$ cat config.mk
export PLATFORM = ihp-sg13g2
export DESIGN_NAME = credit_bcd_tracker_flat
export DESIGN_NICKNAME = d
export VERILOG_FILES = /design/src/rtl/credit_bcd_tracker_if.sv /design/src/rtl/credit_bcd_tracker.sv /design/src/flat_wrapper.sv
export SDC_FILE = /design/constraint.sdc
export NUM_CORES = 1
export LEC_CHECK = 0
export BUFFER_PORTS_ARGS = -buffer_cell sg13g2_buf_2
export CAP_MARGIN = 20
export CORE_ASPECT_RATIO = 1.2
export CORE_MARGIN = 18
export CORE_UTILIZATION = 50
export CTS_BUF_LIST = sg13g2_buf_16
export DETAILED_ROUTE_END_ITERATION = 10
export PLACE_DENSITY = 0.67
export SETUP_SLACK_MARGIN = 0.1
export SYNTH_ARGS = -nofsm -noshare
export SYNTH_HDL_FRONTEND = slang
export SYNTH_SLANG_ARGS = --single-unit
$ cat constraint.sdc
create_clock -name clk -period 2.15 [get_ports clk]
set_input_delay 0.215 -clock clk [delete_from_list [all_inputs] [get_ports clk]]
set_output_delay 0.215 -clock clk [all_outputs]
set_load 0.01 [all_outputs]
$ cat src/rtl/credit_bcd_tracker_if.sv
// Bundle of the credit tracker's event inputs and display/status outputs.
// The master side (machine controller) issues events. The slave side (the tracker) answers them.
interface credit_bcd_tracker_if;
    logic        coin_n;
    logic        coin_d;
    logic        coin_q;
    logic        coin_dl;
    logic        vend_req;
    logic        refund_req;
    logic [3:0]  dig1;
    logic [3:0]  dig2;
    logic [3:0]  dig3;
    logic [3:0]  dig4;
    logic        vend_ok;
    logic        vend_fail;
    logic        coin_reject;
    logic [13:0] change_amt;
    logic        busy;

    modport master (
        output coin_n, coin_d, coin_q, coin_dl, vend_req, refund_req,
        input  dig1, dig2, dig3, dig4, vend_ok, vend_fail, coin_reject, change_amt, busy
    );

    modport slave (
        input  coin_n, coin_d, coin_q, coin_dl, vend_req, refund_req,
        output dig1, dig2, dig3, dig4, vend_ok, vend_fail, coin_reject, change_amt, busy
    );
endinterface

$ cat src/rtl/credit_bcd_tracker.sv
// Vending credit accumulator with a sequential double-dabble converter that
// feeds a four-digit BCD display (dig1 = thousands ... dig4 = ones).
// Credit updates set a dirty flag. The converter picks it up when idle and
// publishes all four digits atomically, so the display always shows a value
// that credit actually held and then converges to the latest total.
module credit_bcd_tracker #(
    parameter int unsigned PRICE      = 125,
    parameter int unsigned MAX_CREDIT = 995
) (
    input  logic                 clk,
    input  logic                 clr,
    credit_bcd_tracker_if.slave  bus
);

    localparam logic [13:0] PRICE_C = 14'(PRICE);
    localparam logic [14:0] MAX_C   = 15'(MAX_CREDIT);

    typedef enum logic [1:0] {
        ST_IDLE  = 2'd0,
        ST_SHIFT = 2'd1,
        ST_DONE  = 2'd2
    } state_t;

    // One double-dabble step: add 3 to every BCD nibble >= 5, then shift left.
    function automatic logic [29:0] dabble_step(input logic [29:0] s);
        logic [29:0] adj;
        adj = s;
        for (int i = 0; i < 4; i++) begin
            if (adj[14 + 4*i +: 4] >= 4'd5) begin
                adj[14 + 4*i +: 4] = adj[14 + 4*i +: 4] + 4'd3;
            end else begin
                adj[14 + 4*i +: 4] = adj[14 + 4*i +: 4];
            end
        end
        return {adj[28:0], 1'b0};
    endfunction

    logic [13:0] credit_q,      credit_d;
    logic [13:0] change_amt_q,  change_amt_d;
    logic        vend_ok_q,     vend_ok_d;
    logic        vend_fail_q,   vend_fail_d;
    logic        coin_reject_q, coin_reject_d;
    logic        pending_q,     pending_d;
    logic        busy_q,        busy_d;
    logic        restart_q,     restart_d;
    logic [29:0] shift_q,       shift_d;
    logic [3:0]  cnt_q,         cnt_d;
    logic [15:0] dig_q,         dig_d;
    state_t      state_q,       state_d;

    logic [13:0] coin_val_s;
    logic [2:0]  coin_cnt_s;
    logic        any_coin_s;
    logic        multi_coin_s;
    logic [14:0] coin_sum_s;
    logic        load_s;

    // Pick the highest-value coin and flag when more than one coin arrives.
    always_comb begin
        coin_cnt_s = {2'b00, bus.coin_n} + {2'b00, bus.coin_d}
                   + {2'b00, bus.coin_q} + {2'b00, bus.coin_dl};
        any_coin_s   = (coin_cnt_s != 3'd0);
        multi_coin_s = (coin_cnt_s > 3'd1);
        if (bus.coin_dl) begin
            coin_val_s = 14'd100;
        end else if (bus.coin_q) begin
            coin_val_s = 14'd25;
        end else if (bus.coin_d) begin
            coin_val_s = 14'd10;
        end else if (bus.coin_n) begin
            coin_val_s = 14'd5;
        end else begin
            coin_val_s = 14'd0;
        end
        coin_sum_s = {1'b0, credit_q} + {1'b0, coin_val_s};
    end

    // Resolve one event per cycle: refund > vend > coin.
    always_comb begin
        credit_d      = credit_q;
        change_amt_d  = change_amt_q;
        vend_ok_d     = 1'b0;
        vend_fail_d   = 1'b0;
        coin_reject_d = 1'b0;
        if (bus.refund_req) begin
            change_amt_d  = credit_q;
            credit_d      = 14'd0;
            coin_reject_d = any_coin_s;
        end else if (bus.vend_req) begin
            coin_reject_d = any_coin_s;
            if (credit_q >= PRICE_C) begin
                credit_d  = credit_q - PRICE_C;
                vend_ok_d = 1'b1;
            end else begin
                vend_fail_d = 1'b1;
            end
        end else if (any_coin_s) begin
            if (coin_sum_s <= MAX_C) begin
                credit_d      = coin_sum_s[13:0];
                coin_reject_d = multi_coin_s;
            end else begin
                coin_reject_d = 1'b1;
            end
        end else begin
            credit_d = credit_q;
        end
    end

    // Converter FSM: snapshot credit, run 14 dabble steps, publish digits.
    // When credit moved during a conversion, DONE keeps busy high and the
    // FSM spends one settling cycle in IDLE before reloading.
    always_comb begin
        state_d   = state_q;
        shift_d   = shift_q;
        cnt_d     = cnt_q;
        busy_d    = busy_q;
        restart_d = restart_q;
        dig_d     = dig_q;
        load_s    = 1'b0;
        case (state_q)
            ST_IDLE: begin
                if (restart_q) begin
                    restart_d = 1'b0;
                end else if (pending_q) begin
                    load_s  = 1'b1;
                    shift_d = {16'd0, credit_q};
                    busy_d  = 1'b1;
                    cnt_d   = 4'd0;
                    state_d = ST_SHIFT;
                end else begin
                    busy_d = 1'b0;
                end
            end
            ST_SHIFT: begin
                shift_d = dabble_step(shift_q);
                cnt_d   = cnt_q + 4'd1;
                if (cnt_q == 4'd13) begin
                    state_d = ST_DONE;
                end else begin
                    state_d = ST_SHIFT;
                end
            end
            ST_DONE: begin
                dig_d     = shift_q[29:14];
                busy_d    = pending_q;
                restart_d = pending_q;
                state_d   = ST_IDLE;
            end
            default: begin
                busy_d    = 1'b0;
                restart_d = 1'b0;
                state_d   = ST_IDLE;
            end
        endcase
        pending_d = (credit_d != credit_q) | (pending_q & ~load_s);
    end

    // State and output registers.
    always_ff @(posedge clk or posedge clr) begin
        if (clr) begin
            credit_q      <= 14'd0;
            change_amt_q  <= 14'd0;
            vend_ok_q     <= 1'b0;
            vend_fail_q   <= 1'b0;
            coin_reject_q <= 1'b0;
            pending_q     <= 1'b0;
            busy_q        <= 1'b0;
            restart_q     <= 1'b0;
            shift_q       <= 30'd0;
            cnt_q         <= 4'd0;
            dig_q         <= 16'd0;
            state_q       <= ST_IDLE;
        end else begin
            credit_q      <= credit_d;
            change_amt_q  <= change_amt_d;
            vend_ok_q     <= vend_ok_d;
            vend_fail_q   <= vend_fail_d;
            coin_reject_q <= coin_reject_d;
            pending_q     <= pending_d;
            busy_q        <= busy_d;
            restart_q     <= restart_d;
            shift_q       <= shift_d;
            cnt_q         <= cnt_d;
            dig_q         <= dig_d;
            state_q       <= state_d;
        end
    end

    assign bus.dig1        = dig_q[15:12];
    assign bus.dig2        = dig_q[11:8];
    assign bus.dig3        = dig_q[7:4];
    assign bus.dig4        = dig_q[3:0];
    assign bus.vend_ok     = vend_ok_q;
    assign bus.vend_fail   = vend_fail_q;
    assign bus.coin_reject = coin_reject_q;
    assign bus.change_amt  = change_amt_q;
    assign bus.busy        = busy_q;

endmodule

$ cat src/flat_wrapper.sv
// flat-port wrapper written by rule: the top's interface ports become plain ports
module credit_bcd_tracker_flat 
#(
    parameter int unsigned PRICE      = 125,
    parameter int unsigned MAX_CREDIT = 995
)
  (clk, clr, bus_coin_n, bus_coin_d, bus_coin_q, bus_coin_dl, bus_vend_req, bus_refund_req, bus_dig1, bus_dig2, bus_dig3, bus_dig4, bus_vend_ok, bus_vend_fail, bus_coin_reject, bus_change_amt, bus_busy);
  credit_bcd_tracker_if bus_i ();
  input  logic clk;
  input  logic clr;
  input wire logic [$bits(bus_i.coin_n)-1:0] bus_coin_n;
  input wire logic [$bits(bus_i.coin_d)-1:0] bus_coin_d;
  input wire logic [$bits(bus_i.coin_q)-1:0] bus_coin_q;
  input wire logic [$bits(bus_i.coin_dl)-1:0] bus_coin_dl;
  input wire logic [$bits(bus_i.vend_req)-1:0] bus_vend_req;
  input wire logic [$bits(bus_i.refund_req)-1:0] bus_refund_req;
  output wire logic [$bits(bus_i.dig1)-1:0] bus_dig1;
  output wire logic [$bits(bus_i.dig2)-1:0] bus_dig2;
  output wire logic [$bits(bus_i.dig3)-1:0] bus_dig3;
  output wire logic [$bits(bus_i.dig4)-1:0] bus_dig4;
  output wire logic [$bits(bus_i.vend_ok)-1:0] bus_vend_ok;
  output wire logic [$bits(bus_i.vend_fail)-1:0] bus_vend_fail;
  output wire logic [$bits(bus_i.coin_reject)-1:0] bus_coin_reject;
  output wire logic [$bits(bus_i.change_amt)-1:0] bus_change_amt;
  output wire logic [$bits(bus_i.busy)-1:0] bus_busy;
  assign bus_i.coin_n = bus_coin_n;
  assign bus_i.coin_d = bus_coin_d;
  assign bus_i.coin_q = bus_coin_q;
  assign bus_i.coin_dl = bus_coin_dl;
  assign bus_i.vend_req = bus_vend_req;
  assign bus_i.refund_req = bus_refund_req;
  assign bus_dig1 = bus_i.dig1;
  assign bus_dig2 = bus_i.dig2;
  assign bus_dig3 = bus_i.dig3;
  assign bus_dig4 = bus_i.dig4;
  assign bus_vend_ok = bus_i.vend_ok;
  assign bus_vend_fail = bus_i.vend_fail;
  assign bus_coin_reject = bus_i.coin_reject;
  assign bus_change_amt = bus_i.change_amt;
  assign bus_busy = bus_i.busy;
  credit_bcd_tracker #(.PRICE(PRICE), .MAX_CREDIT(MAX_CREDIT)) u_core (.clk(clk), .clr(clr), .bus(bus_i));
endmodule
==> results.cfg <==
[status]
status = finished with violations
violations = fanout limit

[timing]
worst_pin_slew_ps = 335
fin_crit_sh = 0.859
slew_viol_final = 0
slew_headroom = 0.866
hold_ws_ps = 242
drv_fanout = 1
fmax_ghz = 0.541
rsz0062_at_grt = no
layout_min_cycle_time_ps = 1850
hold_viol = 0
finalSetupViolations = 0
clock_skew_ps = 7.37
tns_ps = 0

[logic_synthesis]
synth_flop_cell = dfrbpq_1
syn_area_per_cell_sq_um = 15.2
yosysWarningCount = 1
synth_comb_area_leader = simple AND/OR/NAND/NOR gates
synth_xor_area_frac = 0.0125
synth_simple_gate_area_frac = 0.245
synth_cells = 609
synth_compound_area_frac = 0.148
ys_seq_area_frac = 0.454
synth_nets = 617
syn-cell-area_sq_mm = 0.00928
muxShareOfSynthArea = 0.0704
ys_types = 35
ys_ff_latch = 86

[final_layout]
nets = 687
final_cell_mix = 89 x nor2_1, 86 x dfrbpq_1, 59 x o21ai_1, 58 x buf_1
diodes = 0
area_growth_pct = 12.4
layout_commonest_cell = nor2_1
drive_gt1_frac = 0.106

[setup_path]
crit_required_ps = 2240
slowest_delay_ps = 240
cp-end-kind = flip-flop
critPathTopFamily = simple AND/OR/NAND/NOR gates
cp_num_buf_inv = 1
path_cells = buf_1, nand2_1, nor4_2, o21ai_1, a221oi_1, nand4_1, and2_1, a22oi_1, mux2_1
crit_type = reg -> reg
worstSetupStartpointType = flip-flop
cp.arrival_ps = 1940
cp_slowest_cell = dfrbpq_1
crit_path_max_fanout = 6

[placement]
place.gp.congestion = 0.504
portBuffers = 41
place_hpwl_mm = 13.5

[global_routing]
grtUsageTotal = 0.0818
grt_overflow_total = 0
grt_pass1_wl_mm = 28.3
grt_max_degree = 17
grt_pass1_vias = 4381
antenna_found_initial = 0

[floorplanning]
coreArea_sq_mm = 0.0183
boundaryPins = 42
fp.dieW_microns = 160
initial_core_util = 0.508
taps = 0
num_rows = 39
die_y_microns = 185
die_area_sq_mm = 0.0297

[run]
drv_cap = 0

[clock_tree]
clock_latency_ps = 210
clkTransAtPathRegs_ps = 20
cts_resized = 0
cts_tree = built
cts_setup_buffers = 0
cts_hold_buffers = 0
cts_buffer_depth = 2
htreeDepth = 4
cts-root-buf = buf_16
cts.sinks = 86
cts_made_buffers = 17

[hold_path]
hp-class = in -> reg

[detailed_routing]
drtIter0Drc = 365
ant_nets = 0
wirelength_mm = 17.3
via_per_inst = 6.65
post_drt_wl_per_cell_microns = 25.3
drt_first_pass_iters = 5
vias = 4568
drc_errors = 0

[power_and_ir_drop]
worst_ir_drop_vdd_mv = 14.7
powerDensity_mw_per_mm2 = 659
p_leak_nw = 551
## logic make-up (layout without fill, tap and decap cells)
kind of cell | Yosys count | after routing
multiplexers | 36 | 36
XOR/XNOR | 8 | 8
flip-flops | 86 | 86
AO/OA/AOI/OAI | 138 | 138
AND/OR/NAND/NOR | 264 | 264
buffers and inverters | 77 | 155
## registers in the layout, indices dropped and copies added, names as in the netlist
name	flops
u_core.pending_q	1
u_core.bus.vend_fail	1
u_core.state_q	2
u_core.credit_q	14
u_core.bus.change_amt	14
u_core.cnt_q	4
u_core.bus.busy	1
u_core.shift_q	30
u_core.bus.vend_ok	1
u_core.bus.coin_reject	1
u_core.dig_q	16
u_core.restart_q	1
## metrics by stage
| step | util | instances | power [mW] | setup slack, ps | area, sq um |
|---|---|---|---|---|---|
| 5_1_grt | 0.571 | 687 | 7.24 | 170 | 10400 |
| 6_report | 0.571 | 687 | 6.87 | 303 | 10400 |
| 3_3_place_gp | 0.526 | 660 | 5.17 | 277 | 9610 |
| 3_5_place_dp | 0.526 | 660 | 5.23 | 249 | 9610 |
| 2_1_floorplan | - | 609 | 4.67 | 239 | 9280 |
| 4_1_cts | 0.571 | 687 | 6.90 | 326 | 10400 |
## cells in the mapped netlist, types with 4 or more instances
cell	count	area share
buf_1	31	0.024
or2_1	8	0.0078
and2_1	15	0.015
nand2_1	44	0.034
a21o_1	9	0.012
buf_4	8	0.013
mux2_1	36	0.070
nor4_1	6	0.0070
nor2_1	89	0.070
o21ai_1	59	0.058
inv_1	24	0.014
nand3_1	16	0.016
buf_2	10	0.0098
xnor2_1	6	0.0094
buf_8	4	0.010
a22oi_1	17	0.020
nand2b_1	15	0.015
nor3_1	29	0.028
a21oi_1	43	0.042
dfrbpq_1	86	0.45
nand4_1	9	0.011
nor2b_1	14	0.014
a221oi_1	9	0.014
## layout make-up
| class | instances | area, sq um |
|---|---|---|
| clock inverter | 10 | 54.4 |
| sequential | 86 | 4210 |
| timing repair buffer | 104 | 849 |
| clock buffer | 17 | 771 |
| inverter | 24 | 131 |
| multi-input combinational | 446 | 4410 |
| fill | 994 | 7830 |
## where the power goes
group,internal [mW],switching (mW)
logic,0.849,1.13
registers,2.92,0.312
clock network,1.15,0.500
total,4.92,1.95
## metal layers
layer   track usage  routed length, microns  vias to the layer above
Metal4      0.00204                     953                        3
Metal2        0.238                    9770                     2119
Metal5            0                      12                        -
Metal3        0.105                    6610                      140
Metal1            -                       -                     2306
## final timing paths
| check | from | to | slack [ps] | cells after the start |
|---|---|---|---|---|
| max | u_core.credit_q[1]$_DFF_PP0_ | u_core.credit_q[2]$_DFF_PP0_ | 300 | 9 |
| min | bus_refund_req | u_core.bus.change_amt[0]$_DFFE_PP0P_ | 240 | 2 |
| max reg2reg | u_core.credit_q[1]$_DFF_PP0_ | u_core.credit_q[2]$_DFF_PP0_ | 300 | 9 |
| min reg2reg | u_core.dig_q[8]$_DFFE_PP0P_ | u_core.dig_q[8]$_DFFE_PP0P_ | 290 | 2 |
| max in group asynchronous | clr | u_core.shift_q[17]$_DFFE_PP0P_ | 1190 | 5 |
| min in group asynchronous | clr | u_core.cnt_q[2]$_DFFE_PP0P_ | 360 | 2 |
Note: power is estimated with default switching activity, not from simulation.
